## src/rtl/oam_dma_controller_pkg.sv

```systemverilog
// Shared constants, state encoding and source-page helper for the OAM DMA controller.
package oam_dma_controller_pkg;

   localparam logic [15:0] DMA_REG_ADDR  = 16'hFF46;
   localparam logic [15:0] OAM_BASE      = 16'hFE00;
   localparam int unsigned OAM_DMA_BYTES = 160;
   localparam logic [15:0] HRAM_LO       = 16'hFF80;
   localparam logic [15:0] HRAM_HI       = 16'hFFFE;
   localparam logic [7:0]  ECHO_PAGE_MIN = 8'hE0;
   localparam logic [7:0]  LAST_INDEX    = 8'(OAM_DMA_BYTES - 1);

   typedef enum logic [2:0] {
      StIdle,
      StStart,
      StRead,
      StWrite,
      StWait
   } dma_state_e;

   // Pages E0..FF alias work RAM through the echo mirror.
   function automatic logic [7:0] src_page(input logic [7:0] val);
      return (val >= ECHO_PAGE_MIN) ? (val - 8'h20) : val;
   endfunction

endpackage

```

## src/rtl/oam_dma_controller.sv

```systemverilog
// OAM DMA sequencer: owns the mmu port during READ/WRITE cycles, passes the CPU through otherwise.
// Optional CPU bus lock during a transfer is enabled by defining OAM_DMA_BUS_LOCK_EN.
module oam_dma_controller
   import oam_dma_controller_pkg::*;
#(
   parameter int unsigned WAIT_CLKS = 2
) (
   input  logic        iClock,
   input  logic        iReset,
   input  logic [15:0] iCpuAddr,
   input  logic        iCpuWe,
   input  logic [7:0]  iCpuData,
   input  logic        iCpuReadRequest,
   input  logic [7:0]  iMemData,
   output logic [15:0] oBusAddr,
   output logic        oBusWe,
   output logic [7:0]  oBusData,
   output logic        oBusReadRequest,
   output logic [7:0]  oCpuData,
   output logic        oCpuWait,
   output logic        oDmaActive,
   output logic [7:0]  oDmaReg
);

   localparam logic [2:0] WAIT_LAST = (WAIT_CLKS == 0) ? 3'd0 : 3'(WAIT_CLKS - 1);

   dma_state_e state_q, state_d;
   logic [7:0] index_q, index_d;
   logic [2:0] wait_q, wait_d;
   logic [7:0] dma_reg_q, dma_reg_d;
   logic [7:0] page_q, page_d;
   logic       trigger;

   assign trigger = iCpuWe && (iCpuAddr == DMA_REG_ADDR);

   always_ff @(posedge iClock) begin
      if (!iReset) begin
         state_q   <= StIdle;
         index_q   <= 8'h00;
         wait_q    <= 3'd0;
         dma_reg_q <= 8'h00;
         page_q    <= 8'h00;
      end else begin
         state_q   <= state_d;
         index_q   <= index_d;
         wait_q    <= wait_d;
         dma_reg_q <= dma_reg_d;
         page_q    <= page_d;
      end
   end

   always_comb begin
      state_d   = state_q;
      index_d   = index_q;
      wait_d    = wait_q;
      dma_reg_d = dma_reg_q;
      page_d    = page_q;
      case (state_q)
         StStart: begin
            index_d = 8'h00;
            state_d = StRead;
         end
         StRead: state_d = StWrite;
         StWrite: begin
            if (index_q == LAST_INDEX) begin
               index_d = 8'h00;
               state_d = StIdle;
            end else begin
               index_d = index_q + 8'd1;
               wait_d  = 3'd0;
               state_d = (WAIT_CLKS == 0) ? StRead : StWait;
            end
         end
         StWait: begin
            if (wait_q == WAIT_LAST) state_d = StRead;
            else                     wait_d  = wait_q + 3'd1;
         end
         default: ;
      endcase
      // A new FF46 write wins over whatever the transfer was doing.
      if (trigger) begin
         dma_reg_d = iCpuData;
         page_d    = src_page(iCpuData);
         state_d   = StStart;
      end
   end

`ifdef OAM_DMA_BUS_LOCK_EN
   logic in_hram;
   assign in_hram = (iCpuAddr >= HRAM_LO) && (iCpuAddr <= HRAM_HI);
`endif

   always_comb begin
      oBusAddr        = iCpuAddr;
      oBusWe          = iCpuWe;
      oBusData        = iCpuData;
      oBusReadRequest = iCpuReadRequest;
      oCpuData        = iMemData;
      oCpuWait        = 1'b0;
      oDmaActive      = (state_q != StIdle);
`ifdef OAM_DMA_BUS_LOCK_EN
      // Outside HRAM only FF46 writes still reach the bus while a transfer runs.
      if (oDmaActive && !in_hram) begin
         oBusWe          = trigger;
         oBusReadRequest = 1'b0;
         oCpuData        = 8'hFF;
      end
`endif
      case (state_q)
         StRead: begin
            oBusAddr        = {page_q, index_q};
            oBusWe          = 1'b0;
            oBusReadRequest = 1'b1;
            oCpuWait        = 1'b1;
         end
         StWrite: begin
            oBusAddr        = OAM_BASE + {8'h00, index_q};
            oBusData        = iMemData;
            oBusWe          = 1'b1;
            oBusReadRequest = 1'b0;
            oCpuWait        = 1'b1;
         end
         default: ;
      endcase
   end

   assign oDmaReg = dma_reg_q;

endmodule
```

## config.mk

```make
export PLATFORM = ihp-sg13g2
export DESIGN_NAME = oam_dma_controller
export DESIGN_NICKNAME = d
export VERILOG_FILES = /design/src/rtl/oam_dma_controller_pkg.sv /design/src/rtl/oam_dma_controller.sv
export SDC_FILE = /design/constraint.sdc
export NUM_CORES = 1
export LEC_CHECK = 0
export ABC_CLOCK_PERIOD_IN_PS = 950
export BUFFER_PORTS_ARGS = -buffer_cell sg13g2_buf_1
export CELL_PAD_IN_SITES_DETAIL_PLACEMENT = 1
export CELL_PAD_IN_SITES_GLOBAL_PLACEMENT = 2
export CORE_ASPECT_RATIO = 1.5
export CORE_MARGIN = 25
export CORE_UTILIZATION = 25
export DETAILED_ROUTE_END_ITERATION = 10
export GPL_ROUTABILITY_DRIVEN = 1
export PLACE_DENSITY_LB_ADDON = 0.1
export SYNTH_ARGS = -nofsm -noshare
export SYNTH_HDL_FRONTEND = slang
export SYNTH_SLANG_ARGS = --single-unit
export TNS_END_PERCENT = 5
```

## constraint.sdc

```tcl
create_clock -name iClock -period 0.95 [get_ports iClock]
set_input_delay 0.1425 -clock iClock [delete_from_list [all_inputs] [get_ports iClock]]
set_output_delay 0.1425 -clock iClock [all_outputs]
set_load 0.05 [all_outputs]
```

* After elaboration in Yosys (flattened, before gate mapping)
Cells that the tools add are included.
** Storage, ports and cells
- Flip-flop bits (word level) :: 30
- Bits of input ports :: 36
- Output and inout port bits :: 44
- Logic and storage cells :: 49
** Cells by class
- Add/subtract/negate cells :: 4
- Magnitude comparators :: 1
- Eq/ne operators :: 11
- Muxes and demuxes :: 15
- Bitwise logic cells :: 1
- Reduce and logical (&&, ||, !) cells :: 11
** Operator list (number)
- $pmux 16 s2 :: 1
- $mux 8 :: 3
- $eq 16x16->1 const B :: 1
- $pmux 8 s2 :: 1
- $mux 3 :: 4
- $pmux 3 s4 :: 1
- $add 10x9->11 const A :: 1
- $add 8x1->8 const B :: 1
- $eq 8x8->1 const B :: 1
- $ge 8x8->1 const B :: 1
- $sub 8x6->8 const B :: 1
- $eq 3x1->1 const B :: 2
- $eq 3x2->1 const B :: 2
- $ne 2x2->1 const B :: 3
- $pmux 3 s2 :: 1
- $reduce_bool 5->1 :: 1
- $pmux 1 s2 :: 2
- $reduce_and 2->1 :: 2
- $reduce_bool 2->1 :: 2
- $reduce_bool 4->1 :: 1
- $reduce_or 2->1 :: 2
- $add 3x1->3 const B :: 1
- $eq 3x3->1 const B :: 1
- $ne 3x3->1 const B :: 1
- 5 further kinds :: 6

* Longest topological paths before layout
Gate-level depths: netlist of the first run.
- Depth in word-level cells :: 4
- Gate-level depth with buffers :: 6
- Gate-level depth less buffers :: 5

* Least setup slack after synthesis of the first run
Ideal clock, no wire load.
- Path kind :: register to output
- From :: register state_q[1]
- To :: output oBusAddr[10]
- Arrival time :: 1.070 ns
- Required time :: 0.808 ns
- Setup slack :: -0.262 ns
- Stages on the path, launching flop included :: 6
- Buffers on the path :: 2
- Cells stage by stage :: dfrbpq_1 > buf_2 > nand2_2 > inv_1 > buf_2 > o21ai_1
** Between the ends
- Word-level cells in the longest chain between the ends :: 2
- Elaborated cells on any way between the ends :: 3
- Those cells by class :: 2 x eq/ne; 1 x mux
** Ends and longest elaborated chain
- start: declaration :: line oam_dma_controller.sv:27 : dma_state_e state_q, state_d;
- start signal: assignment :: line oam_dma_controller.sv:38 : state_q <= StIdle;
- start signal: assignment :: line oam_dma_controller.sv:44 : state_q <= state_d;
- $eq 3x2->1 :: line oam_dma_controller.sv:109 : case (state_q)
- $pmux 16 s2 * :: line oam_dma_controller.sv:109
- end: declaration :: line oam_dma_controller.sv:15 : output logic [15:0] oBusAddr,
Every way passes the cells marked *; elsewhere a longest branch is shown, timed or not.

* Worst setup path in the final report of the first run
- From :: register state_q[2]
- To :: output oBusData[3]
** Between the ends
- Word-level cells in the longest chain between the ends :: 2
** Ends and longest elaborated chain
- $eq 3x2->1 :: line oam_dma_controller.sv:109
- $mux 8 :: line oam_dma_controller.sv:109
- end: declaration :: line oam_dma_controller.sv:17 : output logic [7:0] oBusData,
No other way between the ends.

==> flow_results.org, run 1 <==
** Route
- 1st-iter DRT viols :: 75
- First-pass iteration count of the detailed router :: 4
- The routed layout has 1772 vias.
- After detailed routing, the total wire length is 9.019 mm.
- Dividing the detail-routed wire length by the instance count gives 26.60 um.
- Post-detailed-route via-to-cell ratio :: 5.227
- Post-route antenna net violation count :: 0
- For this run, design rule violations remaining after detail routing come to 0.

** Worst setup path
- Timing endpoint of the critical path :: oBusData[3]
- In this design, the critical path's most frequently occurring cell is sg13g2_buf_8.
- Crit. Startpoint :: state_q[2]
- Kind of capture point of the worst setup path :: primary output
- Largest driver fanout on the critical path :: 7
- In this design, the stage delay of the slowest critical-path cell is 0.21 ns.
- R2r endpoint :: wait_q[1]
- CP startpoint kind :: flip-flop
- At the worst endpoint, the required time is 0.81 ns.
- The critical path in this run is classified as flip-flop to primary output.
- Sequence of cells on the critical path :: nand2b_2 > nor2_2 > buf_8 > mux2_2 > buf_8
- For the worst setup path, the data arrival time is 1.02 ns.
- Worst reg-to-reg setup slack :: -0.06 ns
- Start of the worst register-to-register path :: index_q[1]
- CP max stage cell :: sg13g2_dfrbpq_2
- For the worst flop-to-flop path, the logic depth is 5.

** Die
- Die area :: 25090 sq um
- The initial utilization of the core area, before any placement, comes to 25.82%.
- During I/O placement, the number of pins put on the boundary was 80.
- N_taps :: 0
- Row generation in the floorplan step produced 34 rows.
- Placeable core area :: 11230 sq um
- Measured along the y axis, the die boundary spans 181.9 um.
- The die is 137.9 um wide.

** Timing
- Relative slew slack :: 90.38%
- Smallest setup slack after layout :: -0.2088 ns
- Tightest Pin Transition :: 0.2413 ns
- The number of max-fanout violations in the final report came to 0.
- Max-slew violation count :: 0
- Final-layout setup total negative slack :: -4.461 ns
- Setup violations remaining at the end of the flow were counted as 32.
- Largest clock skew in the final design :: 0.005922 ns
- Final critical delay including setup and external delays :: 1.159 ns
- The final hold violation count was 0.
- Setup repair after global routing could not meet its margin everywhere.
- Share of the clock period used by the worst path after layout :: 122.0%
- Highest achievable clock rate :: 863.0 MHz

** CTS
- Maximum clock insertion buffer count :: 2
- After clock tree synthesis, the clock-pin slew on the worst setup and hold paths is 0.05 ns.
- Clock latency reported for the late side of the worst-skew pair :: 0.19 ns
- CTS tree :: built
- Number of H-tree levels :: 2
- Clock sink count :: 23
- The tree is rooted in a sg13g2_buf_4.
- Hold-fix buffers, CTS :: 0
- TritonCTS Buffers :: 5

** Yosys
- Cell count after synthesis :: 210
- Summed over all instances, the cell type with the most area after synthesis is sg13g2_dfrbpq_1.
- Ys flop type :: sg13g2_dfrbpq_1
- Number of synthesized register bits :: 23
- Yosys instantiated no cell more often than sg13g2_o21ai_1.
- Share of the yosys chip area belonging to registers :: 38.86%
- Synth cell count leaders :: sg13g2_o21ai_1 (32), sg13g2_dfrbpq_1 (23), sg13g2_buf_1 (21), sg13g2_nand2_1 (20), sg13g2_nand3_1 (16)
- The synthesized design devotes to its leading area cell type 38.86% of total area.
- Syn avg cell area :: 13.81 sq um
- The number of different library cells used by synthesis comes to 29.
- For this run, the number of Yosys warnings is 1.
- By area the synthesized netlist is led by sg13g2_dfrbpq_1 (39%), sg13g2_o21ai_1 (10%), sg13g2_mux2_1 (8.8%).
- Synthesized area :: 2899 sq um

** Placement
- RD Place Congestion :: 0.5528
- Port Buffers :: 79
- After detailed placement, the design holds a cell count of 330.
- The wire-length estimate of the detail-placed layout is 7.764 mm.

** Min path
- Worst hold path class :: primary input to flip-flop

** Global routing
- Overall global routing resource usage :: 4.957%
- Remaining global-route overflow :: 0
- Number of antenna violations at the first check in global routing :: 0
- Vias in the first global route :: 1934
- First-pass GRT wire length :: 13.73 mm
- Maximum number of pins on one net before global-route repair :: 9

** Pwr
- PwrDens :: 584.2 nW/um^2
- Leakage component of the power :: 419.4 nW
- Post-layout power :: 0.002601 W
- VDD sags by at most 3.006 mV.

** Final layout
- Cells fill 39.66% of the core in the end.
- Final standard cell count with taps included and fillers excluded :: 339
- Relative to the synthesized area, the layout overhead comes to 53.57%.
- The number of antenna diodes in the final layout is 0.
- In the final design database the tool counted 375 nets.
- Of the cells placed in the final design, the portion with a size suffix greater than 1 is 19.76%.

** Run
- Maximum capacitance violations :: 0

** Status
- Violated checks :: negative setup slack
- The run finished, with violations left.
[worst min path at each step]
stage,startpoint,endpoint,slack (ns),cells after the start
finish,iCpuData[4],oDmaReg[4],0.12,3
detailed placement,page_q[5],page_q[5],0.29,2
CTS,iCpuData[4],oDmaReg[4],0.11,3
global route,iCpuData[4],oDmaReg[4],0.12,3
global placement,oDmaReg[5],oDmaReg[5],0.28,2
floorplan,iReset,index_q[7],0.24,2
[layer usage]
metal / part of all wire [%] / global-route usage (%) / wire (um) / vias up
Metal1: - / - / - / 967
Metal2: 55 / 12.32 / 4955 / 795
Metal4: 0.45 / 0 / 41 / 0
Metal3: 45 / 7.972 / 4022 / 10
Metal5: 0 / 0 / 0 / -
[flip-flops by register name, indices dropped and copies added, names as in the netlist]
register,flops
state_q,3
page_q,1
oDmaReg,8
index_q,8
wait_q,3
[placed cells by master, fill, tap and decap left out, drive strengths merged]
| cell type | n |
|---|---|
| nand4 | 4 |
| nor3 | 3 |
| xnor2 | 1 |
| nor2 | 13 |
| a221oi | 1 |
| a22oi | 3 |
| nand2b | 4 |
| buf | 132 |
| nand3b | 2 |
| a21o | 5 |
| nor2b | 7 |
| mux2 | 15 |
| or4 | 1 |
| nand3 | 16 |
| dfrbpq | 23 |
| a21oi | 15 |
| nand2 | 21 |
| o21ai | 32 |
| and4 | 1 |
| tiehi | 23 |
| and2 | 1 |
| inv | 15 |
| nor4 | 1 |
[repair_timing]
| action | CTS | global route |
|---|---|---|
| endpoints found under the setup margin | 36 | 47 |
| pin swaps | 8 | 2 |
| resized for setup | 7 | 5 |
| setup buffers | 0 | 2 |
[worst max-delay path: cells and delay by family, from the launching register on]
kind	cells	cell delay, ns
buffers and inverters	2	0.21
flip-flops	1	0.21
AND/OR/NAND/NOR	2	0.22
multiplexers	1	0.19
[report_power, final]
| part | internal (W) | total [W] | switching (W) |
|---|---|---|---|
| combinational | 0.000373 | 0.000817 | 0.000444 |
| sequential | 0.00132 | 0.00133 | 0.00000910 |
| clock | 0.000210 | 0.000456 | 0.000246 |
| total | 0.00190 | 0.00260 | 0.000699 |
[kinds of logic (layout without fill, tap and decap cells)]
group           after synthesis  count (layout)  synth area share (%)
simple gates                 74              74                 22.28
compound gates               56              56                 18.52
buf+inv                      40             147                 10.14
flops                        23              23                 38.86
mux                          15              15                 9.450
other cells                   1              23                0.2503
xor+xnor                      1               1                0.5006
[final cells by class]
cell class,count,area [sq um]
Inverter,14,83.46
Sequential cell,23,1132
Clock inverter,1,5.443
Fill cell,853,6775
Clock buffer,6,79.83
Multi-Input combinational cell,146,1501
Timing Repair Buffer,126,1484
Tie cell,23,166.9
[metrics by stage]
step                cell area, sq um  setup slack, ns  hold WS (ns)
global route                    4453          -0.2883        0.1166
global placement                4316          -0.1651        0.2833
detailed placement              4316          -0.1897        0.2911
finish                          4453          -0.2088        0.1227
floorplan                       3159         -0.09097        0.2396
CTS                             4418          -0.2406        0.1112
No activity file was read; power rests on OpenSTA's default activity.
==> inputs of run 2 (changes only) <==
ABC_CLOCK_PERIOD_IN_PS = 1400   (was 950)
CORE_UTILIZATION = 30   (was 25)
GPL_ROUTABILITY_DRIVEN = not set   (was 1)
clock period = 1.4 ns   (was 0.95 ns; I/O delays follow)
==> flow_results.org, run 2 (synthesis gave the netlist of run 1 again) <==
** Final layout
- The final net count came to 346 (-7.7%).
- The layout cell share with drive strength beyond 1 is 13.59% (-6.2 points).
- The number of antenna diodes is 0 (unchanged).
- Fill cells :: 735 (-14%)
- The area taken by multi-input logic gates is 1475 sq um (-1.7%).
- Cell area after layout :: 3959 sq um (-11%)
- The total area of sequential cells is 1130 sq um (-0.16%).
- Commonest non-fill, non-tap cells in the layout :: sg13g2_buf_1 (67), sg13g2_o21ai_1 (32), sg13g2_tiehi (23)
- Leaving out fill and tap cells, the most frequent cell in the layout is sg13g2_buf_1.
- Layout overhead on the synthesized area :: 36.55%

** Timing
- Max-slew violation count :: 0 (unchanged)
- The final hold violation count was 0 (unchanged).
- Relative slew slack :: 90.66% (+0.29 points)
- Final count of negative-setup-slack endpoints :: 0 (-100%)
- The pin slew with the least headroom to its limit is 0.2341 ns (-0.007202 ns).
- RSZ-0062 raised after global routing :: yes
- Share of the clock period used by the worst path after layout :: 92.41%
- The post-layout worst setup margin was 0.1063 ns (+0.3151 ns).
- The setup TNS came to 0 ns (+4.461 ns).
- Timing would allow up to 773.0 MHz.
- Max-fanout violation count :: 0 (unchanged)
- Largest clock skew in the final design :: 0.006922 ns (+0.001000 ns)
- Final critical delay including setup and external delays :: 1.294 ns

** CTS
- Maximum clock insertion buffer count :: 2 (unchanged)
- The number of buffers inserted for hold repair after clock tree synthesis was 0 (unchanged).
- CTS tree :: built
- The total number of clock tree sinks is 23 (unchanged).
- Number of H-tree levels :: 2 (unchanged)
- CTS placed an instance of sg13g2_buf_4 at the clock tree root.
- The clock-pin slew reported for the worst setup and hold paths after clock tree synthesis is 0.04 ns (about the same).
- Clock latency reported for the late side of the worst-skew pair :: 0.20 ns (about the same)
- TritonCTS Buffers :: 5 (unchanged)

** Placement
- The pre-CTS setup slack is 0.1360 ns (+0.3257 ns).
- The placer congestion estimate was 0.5495 (-0.60%).
- Port Buffers :: 79 (unchanged)
- The total half-perimeter wirelength after legalization and detailed placement came to 7.182 mm (-7.5%).
- Placement-stage cell area :: 3832 sq um (-11%)

** Worst setup path
- Start of the worst register-to-register path :: index_q[1]
- STA classifies the critical path startpoint as a flip-flop.
- Type of the setup path with the least slack :: flip-flop to primary output
- CP Data Arrival Time :: 1.08 ns (+0.06 ns)
- Worst Reg2Reg Path Length in Cells :: 5 (unchanged)
- Largest driver fanout on the critical path :: 6 (-1)
- The critical path starts at state_q[2].
- Kind of capture point of the worst setup path :: primary output
- Critical Path RT :: 1.19 ns (+0.38 ns)

** Global routing
- Remaining global-route overflow :: 0 (unchanged)
- Vias in the first global route :: 1869 (-3.4%)
- First-pass GRT wire length :: 12.79 mm (-6.9%)
- Number of antenna violations at the first check in global routing :: 0 (unchanged)
- Overall global routing resource usage :: 5.211% (+0.25 points)
- The maximum number of pins on one net before global-route repair came to 9 (unchanged).

** Pwr
- The total leakage power is 320.0 nW (-24%).
- PwrDens :: 417.4 nW/um^2 (-29%)
- The worst vdd rail ir drop is 2.374 mV (-21%).

** Die
- Initial cell density of the core :: 31.05% (+5.2 points)
- N_taps :: 0 (unchanged)
- Horizontal extent of the die :: 130.3 um (-5.6%)
- Placeable core area :: 9337 sq um (-17%)
- Standard-cell rows :: 31 (-8.8%)
- IO Count :: 80 (unchanged)
- Die area :: 22200 sq um (-12%)
- The height of the die is 170.4 um (-6.3%).

** Route
- Wire length per cell after detailed routing :: 27.26 um (+2.4%)
- Post-route antenna net violation count :: 0 (unchanged)
- The detail-routed via count per cell is 5.346 (+2.3%).
- Number of vias after detailed routing :: 1652 (-6.8%)
- Detailed Route WL :: 8.422 mm (-6.6%)
- First-pass iteration count of the detailed router :: 4 (unchanged)
- 1st-iter DRT viols :: 82 (+9.3%)
- Number of remaining DRC errors :: 0 (unchanged)

** Run
- The number of max-cap violations was 0 (unchanged).

** Min path
- The worst hold path begins at iCpuData[1].
- The worst hold path belongs to the class primary input to flip-flop.
- The cell depth of the worst hold path is 3 (unchanged).

** Status
- Outcome :: finished clean
run 2: changes by cell type in the layout (fill, tap and decap cells not counted), sizes merged:
| cell | delta |
|---|---|
| buf | -30 |
run 2: cell type report:
type / count / area share (%)
clock buffer: 5 / 1.833
clock inverter: 1 / 0.1375
inverter: 14 / 1.971
multi-input combinational: 146 / 37.26
sequential: 23 / 28.55
tie: 23 / 4.216
timing repair buffer: 97 / 26.03
run 2: final timing paths:
kind                 endpoint  slack (ns)
setup reg to reg    wait_q[1]        0.16
hold / removal     oDmaReg[1]        0.19
hold reg to reg    oDmaReg[5]        0.29
setup / recovery  oBusAddr[7]        0.11
run 2: where the power goes:
group	internal (W)	switching, W
combinational	0.000181	0.000281
sequential	0.000895	0.00000804
clock	0.000134	0.000152
total	0.00121	0.000442
run 2: critical path, stage by stage, from the launching register on:
cell             delay (ns)
sg13g2_dfrbpq_2        0.21
sg13g2_inv_1           0.08
sg13g2_nand2_2         0.10
sg13g2_buf_1           0.09
sg13g2_buf_2           0.11
sg13g2_mux2_1          0.15
sg13g2_buf_2           0.15
run 2: stage by stage:
step | std cells | hold slack [ns] | power, W | utilization (%)
global route | 309 | 0.1918 | 0.001729 | 42.40
global placement | 301 | 0.2816 | 0.001370 | 41.04
detailed placement | 301 | 0.2861 | 0.001372 | 41.04
finish | 309 | 0.1941 | 0.001652 | 42.40
CTS | 307 | 0.1869 | 0.001675 | 42.21
floorplan | 232 | 0.2677 | 0.001181 | -
run 2: repair_timing:
| item | in CTS | in global routing |
|---|---|---|
| resized for setup | 12 | 2 |
| setup buffers | 0 | 2 |
| endpoints found under the setup margin | 19 | 22 |
run 2: per-layer routing:
metal,vias to the layer above,track usage (%),routed length [um]
Metal1,904,-,-
Metal3,12,8.588,3889
Metal4,0,0,47
Metal2,736,12.76,4485
Metal5,-,0,0
==> inputs of run 3 (changes only) <==
CORE_MARGIN = 18   (was 25)
==> flow_results.org, run 3 (synthesis gave the netlist of run 1 again) <==
** Status
- Outcome :: finished clean

** Route
- Number of vias after detailed routing :: 1611 (-2.5%)
- The average detailed-routed wire length per instance is 25.58 um (-6.2%).
- The amount of wire on Metal3 after detailed routing came to 3.409 mm (-12%).
- The detailed router's first-iteration violation count came to 59 (-28%).
- Post-route antenna net violation count :: 0 (unchanged)
- Detail Route Metal4 WL :: 105 um (+120%)
- The detail-routed via count per cell was 5.180 (-3.1%).
- First-pass iteration count of the detailed router :: 4 (unchanged)
- The total wire length after detailed routing is 7.954 mm (-5.6%).
- The remaining design rule violation count is 0 (unchanged).
- The length of routed wiring on Metal2 was 4.439 mm (-1.0%).

** Die
- The die outline area is 18190 sq um (-18%).
- The horizontal die dimension was 116.3 um (-11%).
- The area of the core region was 9337 sq um (unchanged).
- The starting utilization of the core area was 31.05% (unchanged).
- N_taps :: 0 (unchanged)
- The I/O pin count is 80 (unchanged).
- The number of placement rows came to 31 (unchanged).
- Chip Height :: 156.4 um (-8.2%)

** Worst setup path
- Worst Reg2Reg Path Length in Cells :: 5 (unchanged)
- Worst reg-to-reg setup slack :: 0.24 ns (+0.08 ns)
- Type of the setup path with the least slack :: flip-flop to primary output
- The cell that appears most often on the critical path is sg13g2_buf_4.
- The worst register-to-register path begins at index_q[1].
- CP max stage cell :: sg13g2_dfrbpq_1
- Count of buffer and inverter cells on the critical path :: 4 (unchanged)
- R2r endpoint :: wait_q[2]
- CP startpoint kind :: flip-flop
- In this run the worst setup path begins at state_q[2].
- The logic depth of the worst setup path including buffers is 6 (unchanged).
- The worst path arrival time came to 1.10 ns (+0.02 ns).
- The highest fanout seen on the critical path is 7 (+1).
- The biggest cell delay along the critical path came to 0.22 ns (about the same).
- Timing endpoint of the critical path :: oBusAddr[0]
- Critical Path RT :: 1.19 ns (about the same)
- Kind of capture point of the worst setup path :: primary output
- Sequence of cells on the critical path :: inv_1 > nand2_2 > buf_4 > buf_4 > mux2_2 > buf_2
- The kind of cell with the highest combined delay along the critical path is buffers and inverters.

** CTS
- Clock sink count :: 23 (unchanged)
- The number of buffers between clock root and the deepest sink was 2 (unchanged).
- TritonCTS built the clock tree.
- The cell sitting at the root of the clock tree is a sg13g2_buf_4.
- The source-to-sink clock delay at the later pin of the worst-skew pair came to 0.19 ns (about the same).
- TritonCTS Buffers :: 5 (unchanged)
- Clock transition at path regs :: 0.05 ns (about the same)
- Number of H-tree levels :: 2 (unchanged)
- The number of buffers inserted for hold repair after clock tree synthesis was 0 (unchanged).

** Pwr
- The power density of the placed cells came to 415.1 nW/um^2 (-0.54%).
- The total power draw was 0.001655 W (+0.14%).
- The total leakage power is 325.0 nW (+1.6%).
- The worst vdd rail ir drop was 2.805 mV (+18%).

** Final layout
- Area taken by multi-input logic gates :: 1471 sq um (-0.25%)
- Layout overhead on the synthesized area :: 37.48%
- Fill cells :: 716 (-2.6%)
- Antenna diode count :: 0 (unchanged)
- Commonest non-fill, non-tap cells in the layout :: sg13g2_buf_1 (70), sg13g2_o21ai_1 (32), sg13g2_tiehi (23)
- The final net count was 348 (+0.58%).
- Area used by sequential logic in the layout :: 1129 sq um (-0.16%)
- Share of cells above drive strength 1 :: 12.54% (-1.1 points)
- Cell area after layout :: 3986 sq um (+0.69%)
- Leaving out fill and tap cells, the most frequent cell in the layout is sg13g2_buf_1.

** Timing
- Max-slew violation count :: 0 (unchanged)
- The pin slew with the least headroom to its limit was 0.2325 ns (-0.001637 ns).
- The post-route fraction of the period consumed by the critical path came to 93.32% (+0.91 points).
- The final hold violation count was 0 (unchanged).
- Final-layout setup total negative slack :: 0 ns (unchanged)
- Final critical delay including setup and external delays :: 1.306 ns (+0.01277 ns)
- Max-fanout violation count :: 0 (unchanged)
- Largest clock skew in the final design :: 0.002154 ns (-0.004768 ns)
- Relative slew slack :: 90.73% (about the same)
- Hold WS :: 0.1924 ns (-0.001704 ns)
- The maximum clock frequency came to 765.4 MHz (-0.98%).
- Final count of negative-setup-slack endpoints :: 0 (unchanged)

** Placement
- Placement-stage cell area :: 3856 sq um (+0.62%)
- The placer congestion estimate is 0.5586 (+1.7%).
- The port buffer count came to 79 (unchanged).
- DP Wirelength :: 6.723 mm (-6.4%)

** Min path
- Hold wc startpoint :: iCpuData[0]
- In this run the worst hold path is classified as primary input to flip-flop.

** Run
- The number of max-cap violations was 0 (unchanged).

** Global routing
- Remaining global-route overflow :: 0 (unchanged)
- The initial antenna violation count came to 0 (unchanged).
- Vias in the first global route :: 1810 (-3.2%)
- Maximum number of pins on one net before global-route repair :: 9 (unchanged)
- Overall global routing resource usage :: 6.317% (+1.1 points)
- First-pass GRT wire length :: 12.47 mm (-2.5%)
==> run 3: changes by cell type in the layout (fill, tap and decap cells not counted), sizes merged <==
| cell | change |
|---|---|
| buf | +2 |
==> run 3: layout make-up <==
| class | count | share of cell area [%] |
|---|---|---|
| Clock inverter | 1 | 0.1365 |
| Sequential cell | 23 | 28.31 |
| Clock buffer | 5 | 1.821 |
| Multi-Input combinational cell | 146 | 36.91 |
| Tie cell | 23 | 4.188 |
| Timing Repair Buffer | 99 | 26.67 |
| Inverter | 14 | 1.957 |
==> run 3: power breakdown <==
group	switching (W)	internal (W)	total, W
Sequential	0.00000723	0.000896	0.000903
Combinational	0.000283	0.000186	0.000469
Clock	0.000148	0.000134	0.000282
Total	0.000438	0.00122	0.00165
==> run 3: metal layers <==
layer	up-vias	global-route usage, %	share of wire, %
Metal1	912	-	-
Metal2	688	16.92	56
Metal3	11	9.265	43
Metal4	0	0.2132	1.3
Metal5	-	0	0
==> run 3: repair_timing <==
action,CTS,global route
setup buffers,0,3
endpoints found under the setup margin,12,21
gates resized for setup,2,9
pin swaps,0,0
==> run 3: stage by stage <==
step / instances / worst slack, ns / util [%]
after global routing: 311 / -0.001091 / 42.69
after CTS: 308 / 0.0004551 / 42.17
after global placement: 302 / 0.1711 / 41.29
after floorplan: 232 / 0.1201 / -
after detailed placement: 302 / 0.1488 / 41.29
final: 311 / 0.09350 / 42.69
==> run 3: tightest hold or removal path, cell delays in order <==
cell,delay (ns)
sg13g2_buf_1,0.06
sg13g2_nand2_1,0.04
sg13g2_o21ai_1,0.05
==> run 3: worst min-delay path by stage <==
stage,slack [ns],endpoint,cells after the start
after global routing,0.19,oDmaReg[0],3
after CTS,0.18,oDmaReg[0],3
after detailed placement,0.28,page_q[5],2
final,0.19,oDmaReg[0],3
after floorplan,0.27,page_q[5],2
after global placement,0.28,page_q[5],2
